==> src/rtl/pe_stream_tx.sv <==
// Global-buffer to PE stream transmitter: one start_load pulse, then
// `length` SRAM words streamed into the PE FIFO under backpressure.
module pe_stream_tx #(
  parameter int DATA_WIDTH = 16,
  parameter int ADDR_WIDTH = 8,
  parameter int LEN_WIDTH  = 8
) (
  input  logic                  clk,
  input  logic                  rst_n,
  input  logic                  start,
  input  logic [ADDR_WIDTH-1:0] base_addr,
  input  logic [LEN_WIDTH-1:0]  length,
  output logic                  mem_rd_en,
  output logic [ADDR_WIDTH-1:0] mem_addr,
  input  logic [DATA_WIDTH-1:0] mem_rd_data,
  input  logic                  fifo_full,
  output logic                  start_load,
  output logic [DATA_WIDTH-1:0] data_out,
  output logic                  data_out_en,
  output logic                  busy,
  output logic                  done
);

  typedef enum logic [1:0] {
    IDLE,
    START,
    STREAM,
    DONE
  } state_t;

  state_t state, state_nx;

  logic [ADDR_WIDTH-1:0] rd_addr;
  logic [LEN_WIDTH-1:0]  len_q;
  logic [LEN_WIDTH-1:0]  issued;
  logic [LEN_WIDTH-1:0]  popped;
  logic                  inflight;
  logic                  wr_ptr;
  logic                  rd_ptr;
  logic [1:0]            count;
  logic [DATA_WIDTH-1:0] fifo_mem [2];

  logic       active;
  logic       pop;
  logic       issue;
  logic       last_pop;
  logic [2:0] occ;

  assign active   = (state == START) || (state == STREAM);
  assign occ      = {1'b0, count} + {2'b00, inflight};
  assign pop      = (count != 2'd0) && !fifo_full;
  // Reserve a slot for every read in flight so the buffer cannot overflow.
  assign issue    = active && (issued < len_q) &&
                    ((occ <= 3'd1) || pop);
  assign last_pop = pop && (popped == len_q - 1'b1);

  assign mem_rd_en   = issue;
  assign mem_addr    = rd_addr;
  assign data_out    = fifo_mem[rd_ptr];
  assign data_out_en = pop;
  assign start_load  = (state == START);
  assign busy        = active;
  assign done        = (state == DONE);

  always_comb begin
    state_nx = state;
    unique case (state)
      IDLE: begin
        if (start) begin
          state_nx = (length == '0) ? DONE : START;
        end
      end
      START:  state_nx = STREAM;
      STREAM: begin
        if (last_pop) begin
          state_nx = DONE;
        end
      end
      DONE:    state_nx = IDLE;
      default: state_nx = IDLE;
    endcase
  end

  always_ff @(posedge clk or negedge rst_n) begin
    if (!rst_n) begin
      state       <= IDLE;
      rd_addr     <= '0;
      len_q       <= '0;
      issued      <= '0;
      popped      <= '0;
      inflight    <= 1'b0;
      wr_ptr      <= 1'b0;
      rd_ptr      <= 1'b0;
      count       <= 2'd0;
      fifo_mem[0] <= '0;
      fifo_mem[1] <= '0;
    end else begin
      state    <= state_nx;
      inflight <= issue;
      count    <= count + {1'b0, inflight} - {1'b0, pop};
      if (state == IDLE && start) begin
        rd_addr <= base_addr;
        len_q   <= length;
        issued  <= '0;
        popped  <= '0;
      end
      if (issue) begin
        rd_addr <= rd_addr + 1'b1;
        issued  <= issued + 1'b1;
      end
      // SRAM data lands one cycle after its strobe.
      if (inflight) begin
        fifo_mem[wr_ptr] <= mem_rd_data;
        wr_ptr           <= ~wr_ptr;
      end
      if (pop) begin
        rd_ptr <= ~rd_ptr;
        popped <= popped + 1'b1;
      end
    end
  end

endmodule

==> config.mk <==
export PLATFORM = asap7
export DESIGN_NAME = pe_stream_tx
export DESIGN_NICKNAME = d
export VERILOG_FILES = /design/src/rtl/pe_stream_tx.sv
export SDC_FILE = /design/constraint.sdc
export NUM_CORES = 1
export LEC_CHECK = 0
export ABC_AREA = 0
export BUFFER_PORTS_ARGS = -buffer_cell BUFx2_ASAP7_75t_R
export CAP_MARGIN = 15
export CELL_PAD_IN_SITES_DETAIL_PLACEMENT = 1
export CELL_PAD_IN_SITES_GLOBAL_PLACEMENT = 2
export CORE_MARGIN = 0.5
export CORE_UTILIZATION = 30
export CORNER = BC
export DETAILED_ROUTE_END_ITERATION = 16
export MAX_ROUTING_LAYER = M5
export PLACE_DENSITY = 0.63
export REMOVE_ABC_BUFFERS = 1
export SLEW_MARGIN = 20
export SYNTH_ARGS = -nofsm -noshare
export SYNTH_HDL_FRONTEND = slang
export SYNTH_SLANG_ARGS = --single-unit
==> constraint.sdc <==
# times in ps, capacitances in fF
create_clock -name clk -period 260 [get_ports clk]
set_input_delay 13 -clock clk [delete_from_list [all_inputs] [get_ports clk]]
set_output_delay 13 -clock clk [all_outputs]
set_load 10 [all_outputs]
# After elaboration in Yosys (flattened, before gate mapping)
# Cells that the tools add are included.
[word_totals]
regBits = 71
latch_bits = 0
ramBits = 0
mem_bits_ro = 0
output_inout_bits = 29
n_memories = 0
[classes]
n_addsub = 7
mul = 0
div = 0
magnitude_cmp = 5
n_eq_ne = 6
shifts = 0
muxes = 15
bitwise_logic = 4
reduce_logical = 15
[ops]
columns = ["op", "n"]
rows = [
  ["$mux W16", 4],
  ["$mux W8", 5],
  ["$bwmux W32", 1],
  ["$add A8 B1 Y8 const B", 3],
  ["$demux W16 S1", 1],
  ["$eq A8 B8 Y1", 1],
  ["$logic_not A8 Y1", 1],
  ["$lt A8 B8 Y1", 1],
  ["$pmux W2 S4", 1],
  ["$sub A8 B1 Y8 const B", 1],
  ["$logic_and A1 B1 Y1", 6],
  ["$mux W2", 3],
  ["$reduce_bool A2 Y1", 3],
  ["$eq A2 B2 Y1 const B", 2],
  ["$ge A2 B2 Y1 const B", 2],
  ["$ne A2 B2 Y1 const B", 2],
  ["$not A1 Y2", 2],
  ["$add A2 B1 Y3", 1],
  ["$le A3 B1 Y1 const B", 1],
  ["$add A2 B1 Y2", 1],
  ["$eq A2 B1 Y1 const B", 1],
  ["$logic_not A2 Y1", 1],
  ["$logic_or A1 B1 Y1", 2],
  ["$lt A2 B1 Y1 const B", 1],
  ["other kinds (4)", 5],
]

# Logic depth before layout (Yosys ltp)
# Gate-level depths: netlist (run 1).
[depth]
word_depth = 6
mapped_depth = 7
ltp_nobuf = 7

# Worst setup path after synthesis (run 1)
# OpenSTA, ideal clock, no wires.
[synth_timing]
path_type = "register -> register"
start = "register len_q[2]"
end = "register rd_addr[2], in the netlist mem_addr[2]"
arrival_ps = 196.9
setup_slack_ps = 57.1
path_stages_with_launch = 8
path_buffers = 0
path_cell_list = "DFFASRHQNx1 > INVx2 > AO22x1 > OR3x1 > AO21x2 > NAND2x1 > INVx2 > OA211x2"
[synth_via]
elab_chain_len = 4
[synth_rtl]
columns = ["item", "line", "rtl"]
rows = [
  ["start: declaration", "34", "logic [LEN_WIDTH-1:0] len_q;"],
  ["start signal: assignment", "103", "len_q <= length;"],
  ["$lt A8 B8 Y1 *", "53", "assign issue = active && (issued < len_q) &&"],
  ["$logic_and A1 B1 Y1 * (2 in a row)", "53", ""],
  ["named net mem_rd_en", "13", "output logic mem_rd_en,"],
  ["$mux W8 / $reduce_bool A2 Y1 (equally long branches)", "-", ""],
  ["end signal: assignment", "102", "rd_addr <= base_addr;"],
  ["end signal: assignment", "108", "rd_addr <= rd_addr + 1'b1;"],
  ["end: declaration", "33", "logic [ADDR_WIDTH-1:0] rd_addr;"],
]
# The timed path passes the listed nets; every way through them passes the cells marked *.
# A chain may end at the register's enable or synchronous reset.

# Worst setup path after layout (run 1)
[layout_timing]
start = "register issued[0]"
end = "output mem_rd_en"
[layout_via]
elab_chain_len = 3
[layout_rtl]
columns = ["item", "line", "rtl"]
rows = [
  ["start: declaration", "35", "logic [LEN_WIDTH-1:0] issued;"],
  ["start signal: assignment", "109", "issued <= issued + 1'b1;"],
  ["$lt A8 B8 Y1", "53", ""],
  ["$logic_and A1 B1 Y1 (2 in a row)", "53", ""],
  ["end: declaration", "13", ""],
]
# Every way passes these cells.

==> results.toml, run 1 <==
[outcome]
status = "completed"

[worst_setup_path]
slowest_delay_ps = 57
critPathKind = "flop to primary output"
crit_buf_inv = 2
cp_slowest_cell = "DFFASRHQNx1"
r2r_setup_slack_ps = 35
crit_chain = "OA211x2 > OR3x1 > AO21x2 > NAND2x2 > INVx2 > BUFx6f"
critPathCaptureType = "primary output"
crit_path_start = "issued[0]$_DFFE_PN0P_"
worstPathArrival_ps = 234
worstReg2RegEnd = "issued[6]$_DFFE_PN0P_"
cp_max_fo = 6
worst-path-stages = 6
reg2reg_depth = 8
cp-endpoint = "mem_rd_en"
critPathTopFamily = "compound AO/OA/AOI/OAI gates"
crit_required_ps = 247
r2r-start = "inflight$_DFF_PN0_"
setup.worst_path.start_class = "flop"

[clock_tree]
clkLatencyLatePin_ps = 48
cts_num_sinks = 71
cts_buffers = 9
root_buffer = "BUFx4"
cts_tree = "done"
h-tree-depth = 3
clockBufferDepth = 2
cts.clk_slew.worst_paths_ps = 19

[detailed_routing]
via_per_inst = 6.09
vias = 4543
ant_nets = 0
drt-total-wl_microns = 1330
drt_iter0_drc = 81
wl_per_cell_microns = 1.78
dr.pass1.iters = 2
drc = 0

[grt]
grt_usage_pct = 9.56
grt_max_degree = 36
gr-total-overflow = 0
grt_pass1_wl_microns = 2150
grt_pass1_vias = 4450

[floorplan]
initial_utilization_pct = 30.8
die-area_sq_um = 227
core-area_sq_um = 193
io_pins = 65
die_h_microns = 15.1
fp.dieW_microns = 15.1
std_cell_rows = 51

[power_and_ir_drop]
p_clk_share_pct = 10.7
power.share.switching_pct = 45.9
power_density_nw_per_um2 = 41100
seq_power_share_pct = 27.5
p_leak_nw = 38.0
p_int_mw = 1.72
irDropWorstVdd_uv = 7200
power_switching_mw = 1.46
combPwrFrac_pct = 61.8
fin_total_pwr_mw = 3.18

[timing]
slew_violations = 0
fin_crit_sh_pct = 94.9
max_slew_margin_pct = 54.4
final.setup.tns_ps = 0
fmax_mhz = 4050
rsz0062_at_grt = "no"
setup-violations-final = 0
hold_violations = 0
holdWs_ps = 2.00
fin_ws_ps = 13.3
tightestPinTransition_ps = 146
clock_skew_ps = 2.92
fin_crit_ps = 247

[yosys]
synthesis.area_sq_um = 59.4
ys_warn_count = 1
post_synth_num_cell_types = 37
ys_seq_area_share_pct = 45.3
avgSynthCellArea_sq_um = 0.140
synth_seq_cells = 71
synthCells = 424

[placed_design]
dpl.hpwl_microns = 930
gp_congestion = 0.558
placed_cell_area_sq_um = 69.5
placed_cells = 653
pre_cts_ws_ps = 34.2
io_buffers = 64

[finish]
drive_gt1_share_pct = 41.8
utilization_pct = 40.2
fin_cells = 746
nFillCells = 1276
syn_to_final_growth_pct = 30.4
postLayoutCellArea_sq_um = 77.4
nNetsFinal = 675
diodes = 0

[worst_hold_path]
hold_start = "length[3]"
worstHoldPathType = "input pin to flop"
hold_depth = 4

[job]
cap_violations = 0
## worst min-delay path by stage
stage	slack, ps	to
6_report	2	len_q[3]$_DFFE_PN0P_
2_1_floorplan	-4	count[0]$_DFF_PN0_
3_3_place_gp	29	fifo_mem[12]$_DFFE_PN0P_
4_1_cts	0.08	len_q[3]$_DFFE_PN0P_
5_1_grt	0.2	fifo_mem[3]$_DFFE_PN0P_
3_5_place_dp	29	fifo_mem[25]$_DFFE_PN0P_
## synthesized netlist by cell type, drive strengths merged
master / instances / area, sq um
DFFASRHQN: 71 / 26.9
AO21: 57 / 5.06
NOR2: 57 / 4.99
INV: 49 / 2.20
NAND2: 27 / 2.36
OA21: 26 / 2.65
AND2: 22 / 1.92
BUF: 20 / 1.78
OA211: 14 / 1.63
OR3: 9 / 0.787
AND3: 8 / 0.714
XOR2: 8 / 1.28
XNOR2: 7 / 1.14
OR2: 6 / 0.525
AND4: 5 / 0.510
OAI21: 5 / 0.583
OR4: 5 / 0.510
AO221: 4 / 0.583
AO32: 4 / 0.467
AO22: 3 / 0.408
AOI21: 3 / 0.350
OR5: 3 / 0.350
AND5: 2 / 0.233
AOI211: 2 / 0.350
NOR3: 2 / 0.321
AO31: 1 / 0.233
MAJ: 1 / 0.131
OA31: 1 / 0.219
OA33: 1 / 0.146
TIEHI: 1 / 0.0437
## metal layers
| layer | GRT usage, % | vias up | wire length [microns] |
|---|---|---|---|
| M2 | 16.7 | 2566 | 561 |
| M1 | - | 1778 | - |
| M6 | - | 0 | 0 |
| M3 | 15.1 | 157 | 670 |
| M4 | 1.48 | 42 | 60 |
| M5 | 2.51 | 0 | 36 |
| M7 | - | - | 0 |
## layout by cell type (no fill, tap or decap), drive strengths merged
cell / count
INV: 52
NOR2: 57
OAI21: 5
AO21: 57
OA21: 26
OR2: 6
XNOR2: 7
OA33: 1
AOI21: 3
MAJ: 1
DFFASRHQN: 71
AND4: 5
AND3: 8
BUF: 167
AO31: 1
OR4: 5
OR5: 3
TIEHI: 71
OA31: 1
AOI211: 2
NOR3: 2
AND5: 2
AO32: 4
XOR2: 8
OR3: 9
NAND2: 27
AO221: 4
AO22: 3
OA211: 14
AND2: 22
## flip-flops by register name (all words and copies together) (netlist names), 2 cells and up
name	flops
count	2
fifo_mem	32
mem_addr	8
state	2
len_q	8
popped	8
issued	8
## power groups by stage
stage / clock [mW] / sequential [mW] / combinational, mW
2_1_floorplan: 0 / 0.912 / 1.52
3_3_place_gp: 0 / 0.886 / 1.87
3_5_place_dp: 0 / 0.890 / 1.88
4_1_cts: 0.349 / 0.875 / 1.96
5_1_grt: 0.361 / 0.890 / 2.05
6_report: 0.342 / 0.874 / 1.97
## worst register-to-register path, stage by stage, from the launching register on
cell and delay [ps]:
DFFASRHQNx1 55, INVx2 16, AO21x1 19, AO221x1 25, AOI21x1 20, BUFx3 22
BUFx3 19, AO31x2 17, AND3x2 20
## kinds of logic after synthesis
kind of cell / Yosys count / share of synthesized area, %
AOI/OAI and AO/OA: 121 / 21.4
other: 1 / 0.0736
DFF: 71 / 45.3
adders and majority gates: 1 / 0.221
buffers and inverters: 69 / 6.70
and+or+nand+nor: 146 / 22.3
xor gates and xnor gates: 15 / 4.07
## cell type report
cell class                      count  area [sq um]  area share [%]
Multi-Input combinational cell    283          28.5            36.8
Inverter                           49          2.22            2.86
Clock inverter                      3         0.248           0.320
Sequential cell                    71          26.9            34.8
Tap cell                          102          2.97            3.84
Timing Repair Buffer              154          11.7            15.1
Clock buffer                       13          1.79            2.32
Tie cell                           71          3.11            4.01
## repair_timing
action | in CTS | in global routing
endpoints found under the hold margin | 83 | 3
setup endpoints to repair | 1 | 1
hold buffers | 70 | 3
setup buffers | 3 | 1
gates resized for setup | 1 | 4
Note: power is estimated with default switching activity, not from simulation.
==> run 2: changes to the inputs <==
RECOVER_POWER = 100   (was unset)
clock period = 300 ps   (was 260 ps; I/O delays follow)
==> run 2 against run 1 <==
  * Hold slack better by 1.8 ps
  * Die area unchanged
  * Cell count fell by 2.5%
  * Core utilization down 1.2 points
  * Sequential share of layout area is 1.1 points higher
  * Global-route usage decreased by 0.36 points
  * Critical path type unchanged
  * Largest cell class unchanged
  * Highest routed layer unchanged
==> results.toml, run 2 (synthesis gave the netlist of run 1 again) <==
[worst_hold_path]
worstHoldPathType = "input pin to flop"

[floorplan]
io_pins = 65
die_h_microns = 15.1
fp.dieW_microns = 15.1
core-area_sq_um = 193
std_cell_rows = 51
die-area_sq_um = 227
initial_utilization_pct = 30.8

[power_and_ir_drop]
irDropWorstVdd_uv = 5710
combPwrFrac_pct = 61.2
seq_power_share_pct = 29.9
p_int_mw = 1.38
p_leak_nw = 35.6
power.share.switching_pct = 47.5
p_clk_share_pct = 8.9
power_density_nw_per_um2 = 34900
power_switching_mw = 1.25
fin_total_pwr_mw = 2.62

[timing]
tightestPinTransition_ps = 135
fin_crit_ps = 279
setup-violations-final = 0
clock_skew_ps = 2.81
fin_ws_ps = 20.7
rsz0062_at_grt = "no"
fmax_mhz = 3580
max_slew_margin_pct = 57.8
slew_violations = 0
fin_crit_sh_pct = 93.1
final.setup.tns_ps = 0
hold_violations = 0

[detailed_routing]
drc = 0
ant_nets = 0
wl_per_cell_microns = 1.76
vias = 4364
drt-total-wl_microns = 1280
drt_iter0_drc = 105
via_per_inst = 6.00
dr.pass1.iters = 4

[placed_design]
pre_cts_ws_ps = 65.5
io_buffers = 64
placed_cell_area_sq_um = 68.7
gp_congestion = 0.547
dpl.hpwl_microns = 898

[worst_setup_path]
critPathKind = "flop to primary output"
worstPathArrival_ps = 264
critPathCaptureType = "primary output"
cp_max_fo = 15
crit_chain = "XOR2x2 > OR4x1 > AO21x2 > NAND2x1 > INVx2 > BUFx2"
r2r_setup_slack_ps = 70
crit_required_ps = 285
setup.worst_path.start_class = "flop"
slowest_delay_ps = 64
cp_slowest_cell = "DFFASRHQNx1"

[finish]
utilization_pct = 39.0
drive_gt1_share_pct = 39.4
nFillCells = 1205
syn_to_final_growth_pct = 26.3
layout_commonest_cell = "BUFx2"
diodes = 0
multiInputGateArea_sq_um = 28.5
seqCellArea_sq_um = 26.9
nNetsFinal = 657
largest_reg_flops = 32
postLayoutCellArea_sq_um = 75.0
top_register = "fifo_mem"
most-common-layout-cells = "BUFx2 (136), DFFASRHQNx1 (71), TIEHIx1 (71)"

[clock_tree]
cts_tree = "done"
cts_buffers = 9
clockBufferDepth = 2
root_buffer = "BUFx4"
clkLatencyLatePin_ps = 47
cts.clk_slew.worst_paths_ps = 18
h-tree-depth = 3
cts_num_sinks = 71

[grt]
grt_usage_pct = 9.19
grt_pass1_vias = 4399
grt_max_degree = 39
gr-total-overflow = 0
grt_pass1_wl_microns = 2070

[job]
cap_violations = 0

[outcome]
status = "completed"
## run 2: changes by cell type in the layout (fill, tap and decap cells not counted), moves of 2 or more
cell	previous run	this run
BUFx12	3	0
BUFx3	15	0
BUFx6f	3	0
INVx2	5	2
INVx1	44	47
INVx3	1	3
## run 2: power by group through the flow
stage	combinational [mW]	sequential, mW	clock [mW]
floorplan	1.32	0.790	0
global placement	1.57	0.794	0
detailed placement	1.57	0.797	0
CTS	1.60	0.787	0.240
global route	1.67	0.799	0.251
finish	1.60	0.784	0.233
## run 2: path summary, 6_finish.rpt
path	end	cells after the start	start
max	mem_rd_en	6	len_q[5]$_DFFE_PN0P_
min	len_q[3]$_DFFE_PN0P_	4	length[3]
max reg2reg	mem_addr[7]$_DFFE_PN0P_	6	state[0]$_DFFE_PN0P_
min reg2reg	issued[7]$_DFFE_PN0P_	1	issued[7]$_DFFE_PN0P_
max in group asynchronous	fifo_mem[20]$_DFFE_PN0P_	4	rst_n
min in group asynchronous	mem_addr[2]$_DFFE_PN0P_	3	rst_n
## run 2: repair_timing
action / in CTS / in global routing
setup endpoints to repair: 0 / 1
hold buffers: 60 / 5
setup buffers: 0 / 3
endpoints found under the hold margin: 81 / 6
gates resized for setup: 0 / 0
## run 2: cell type report
| cell class | instances | share of cell area, % |
|---|---|---|
| multi-input combinational | 283 | 37.9 |
| sequential | 71 | 35.9 |
| timing repair buffer | 136 | 13.2 |
| tie | 71 | 4.14 |
| tap | 102 | 3.96 |
| inverter | 49 | 2.89 |
| clock buffer | 10 | 1.46 |
| clock inverter | 5 | 0.544 |
## run 2: critical path, delay by kind of cell, from the launching register on
family | cells | cell delay [ps]
buffers and inverters | 2 | 40
and+or+nand+nor | 2 | 49
xor gates and xnor gates | 1 | 27
DFF | 1 | 64
AOI/OAI and AO/OA | 1 | 34
## run 2: metal layers
layer  vias to the layer above  GRT usage (%)  routed length, microns
M2                        2437           16.5                     540
M5                           0           1.83                      29
M4                          37           1.95                      72
M7                           -              -                       0
M1                        1742              -                       -
M3                         148           14.2                     639
M6                           0              -                       0
## run 2: per-stage QoR
stage / hold slack (ps) / cells
floorplan: -1.90 / 474
global placement: 31.2 / 644
detailed placement: 31.4 / 644
CTS: 1.19 / 719
global route: 0.175 / 727
finish: 3.77 / 727
==> run 3: changes to the inputs <==
CORE_UTILIZATION = 43   (was 30)
CTS_BUF_LIST = BUFx4_ASAP7_75t_R   (was unset)
PLACE_DENSITY = 0.86   (was 0.63)
SKIP_LAST_GASP = 1   (was unset)
==> run 3 against run 2 <==
  * Clock-buffer cell count down 1
  * Via count shrank 0.44%
  * Clock skew hardly changed
  * Sequential share of layout area up 0.67 points
  * Non-clock buffer count shrank 10
  * Hold slack worse by 2.3 ps
  * Largest cell class unchanged
  * Critical endpoint unchanged
==> results.toml, run 3 (synthesis gave the netlist of run 1 again) <==
[clock_tree]
clockBufferDepth = 2
cts.clk_slew.worst_paths_ps = 17
ctsResizeCount = 0
cts_tree = "done"
clkLatencyLatePin_ps = 47
root_buffer = "BUFx4"
h-tree-depth = 3
cts_num_sinks = 71
cts_setup_buffers = 0
cts_buffers = 9

[placed_design]
placed_cells = 628
io_buffers = 64
dpl.hpwl_microns = 839
gp_congestion = 0.582
pre_cts_ws_ps = 67.6

[power_and_ir_drop]
irDropWorstVdd_uv = 8920
power_density_nw_per_um2 = 34900
p_leak_nw = 35.0

[timing]
hold_violations = 0
fin_crit_ps = 286
holdWs_ps = 1.50
setup-violations-final = 0
tightestPinTransition_ps = 148
final.setup.tns_ps = 0
max_slew_margin_pct = 53.9
rsz0062_at_grt = "no"
slew_violations = 0
clock_skew_ps = 2.82
fin_ws_ps = 14.4
fin_crit_sh_pct = 95.2
fmax_mhz = 3500

[floorplan]
io_pins = 65
fp.dieW_microns = 12.8
initial_utilization_pct = 43.9
die-area_sq_um = 163
die_h_microns = 12.8
core-area_sq_um = 135
std_cell_rows = 43

[finish]
largest_reg_flops = 32
layout_commonest_cell = "BUFx2"
utilization_pct = 54.4
fin_cells = 701
most-common-layout-cells = "BUFx2 (126), DFFASRHQNx1 (71), TIEHIx1 (71)"
drive_gt1_share_pct = 38.5
diodes = 0
syn_to_final_growth_pct = 24.0
nNetsFinal = 647
top_register = "fifo_mem"

[detailed_routing]
ant_nets = 0
drt_iter0_drc = 111
wl_per_cell_microns = 1.70
wl_m2_microns = 483
wl_m3_microns = 611
m4WireLength_microns = 65
drc = 0
vias = 4345
drt-total-wl_microns = 1190
dr.pass1.iters = 4
via_per_inst = 6.20

[worst_setup_path]
cp_max_fo = 15
slowest_delay_ps = 63
setup.worst_path.start_class = "flop"
cp_slowest_cell = "DFFASRHQNx1"
critPathCaptureType = "primary output"
crit_required_ps = 285
critPathKind = "flop to primary output"
crit_chain = "XNOR2x1 > AO221x1 > AOI21x1 > NAND2x1 > INVx2 > BUFx2"
worstPathArrival_ps = 271

[outcome]
status = "completed"

[grt]
grt_pass1_wl_microns = 2000
grt_max_degree = 40
grt_pass1_vias = 4409
grt_usage_pct = 12.4
gr-total-overflow = 0

[job]
cap_violations = 0

[worst_hold_path]
worstHoldPathType = "input pin to asynchronous set/reset pin"
## run 3: repair_timing
| item | 4_1_cts | 5_1_grt |
|---|---|---|
| hold buffers | 58 | 0 |
| endpoints found under the setup margin | 0 | 0 |
| hold endpoints to repair | 86 | 0 |
## run 3: where the power goes
group	total (mW)	leakage (nW)	switching (mW)	internal [mW]
registers	0.775	8.04	0.189	0.586
clock network	0.205	0.913	0.126	0.0789
logic	1.59	26.1	0.910	0.680
## run 3: worst max-delay path: cells and delay by family (launching register included)
kind	cells	cell delay, ps
flip-flops	1	63
AO/OA/AOI/OAI	2	65
XOR/XNOR	1	27
buffers and inverters	2	43
AND/OR/NAND/NOR	1	20
## run 3: final cells by class
cell class / instances / area [sq um]
fill: 1011 / 61.8
tie: 71 / 3.11
timing repair buffer: 126 / 9.19
sequential: 71 / 26.9
clock buffer: 9 / 0.919
multi-input combinational: 283 / 28.5
inverter: 49 / 2.19
clock inverter: 6 / 0.379
tap: 86 / 2.51
## run 3: stage by stage
stage | instance area (sq um) | total power [mW]
2_1_floorplan | 60.7 | 2.11
3_3_place_gp | 68.3 | 2.34
3_5_place_dp | 68.3 | 2.36
4_1_cts | 73.8 | 2.59
5_1_grt | 73.7 | 2.67
6_report | 73.7 | 2.57
## run 3: per-layer routing
| layer | part of all wire, % | track usage [%] |
|---|---|---|
| M7 | 0 | - |
| M6 | 0 | - |
| M4 | 5.4 | 1.98 |
| M5 | 2.8 | 3.43 |
| M3 | 51 | 20.0 |
| M2 | 40 | 21.2 |
## run 3: path summary, 6_finish.rpt
kind	startpoint	end	slack [ps]	depth (start not counted)
setup / recovery	state[0]$_DFFE_PN0P_	mem_rd_en	14	6
hold / removal	rst_n	mem_addr[6]$_DFFE_PN0P_	1	2
setup reg to reg	state[0]$_DFFE_PN0P_	mem_addr[2]$_DFFE_PN0P_	70	6
hold reg to reg	issued[7]$_DFFE_PN0P_	issued[7]$_DFFE_PN0P_	39	1
max in group asynchronous	rst_n	issued[7]$_DFFE_PN0P_	198	3
min in group clk	length[4]	len_q[4]$_DFFE_PN0P_	4	4
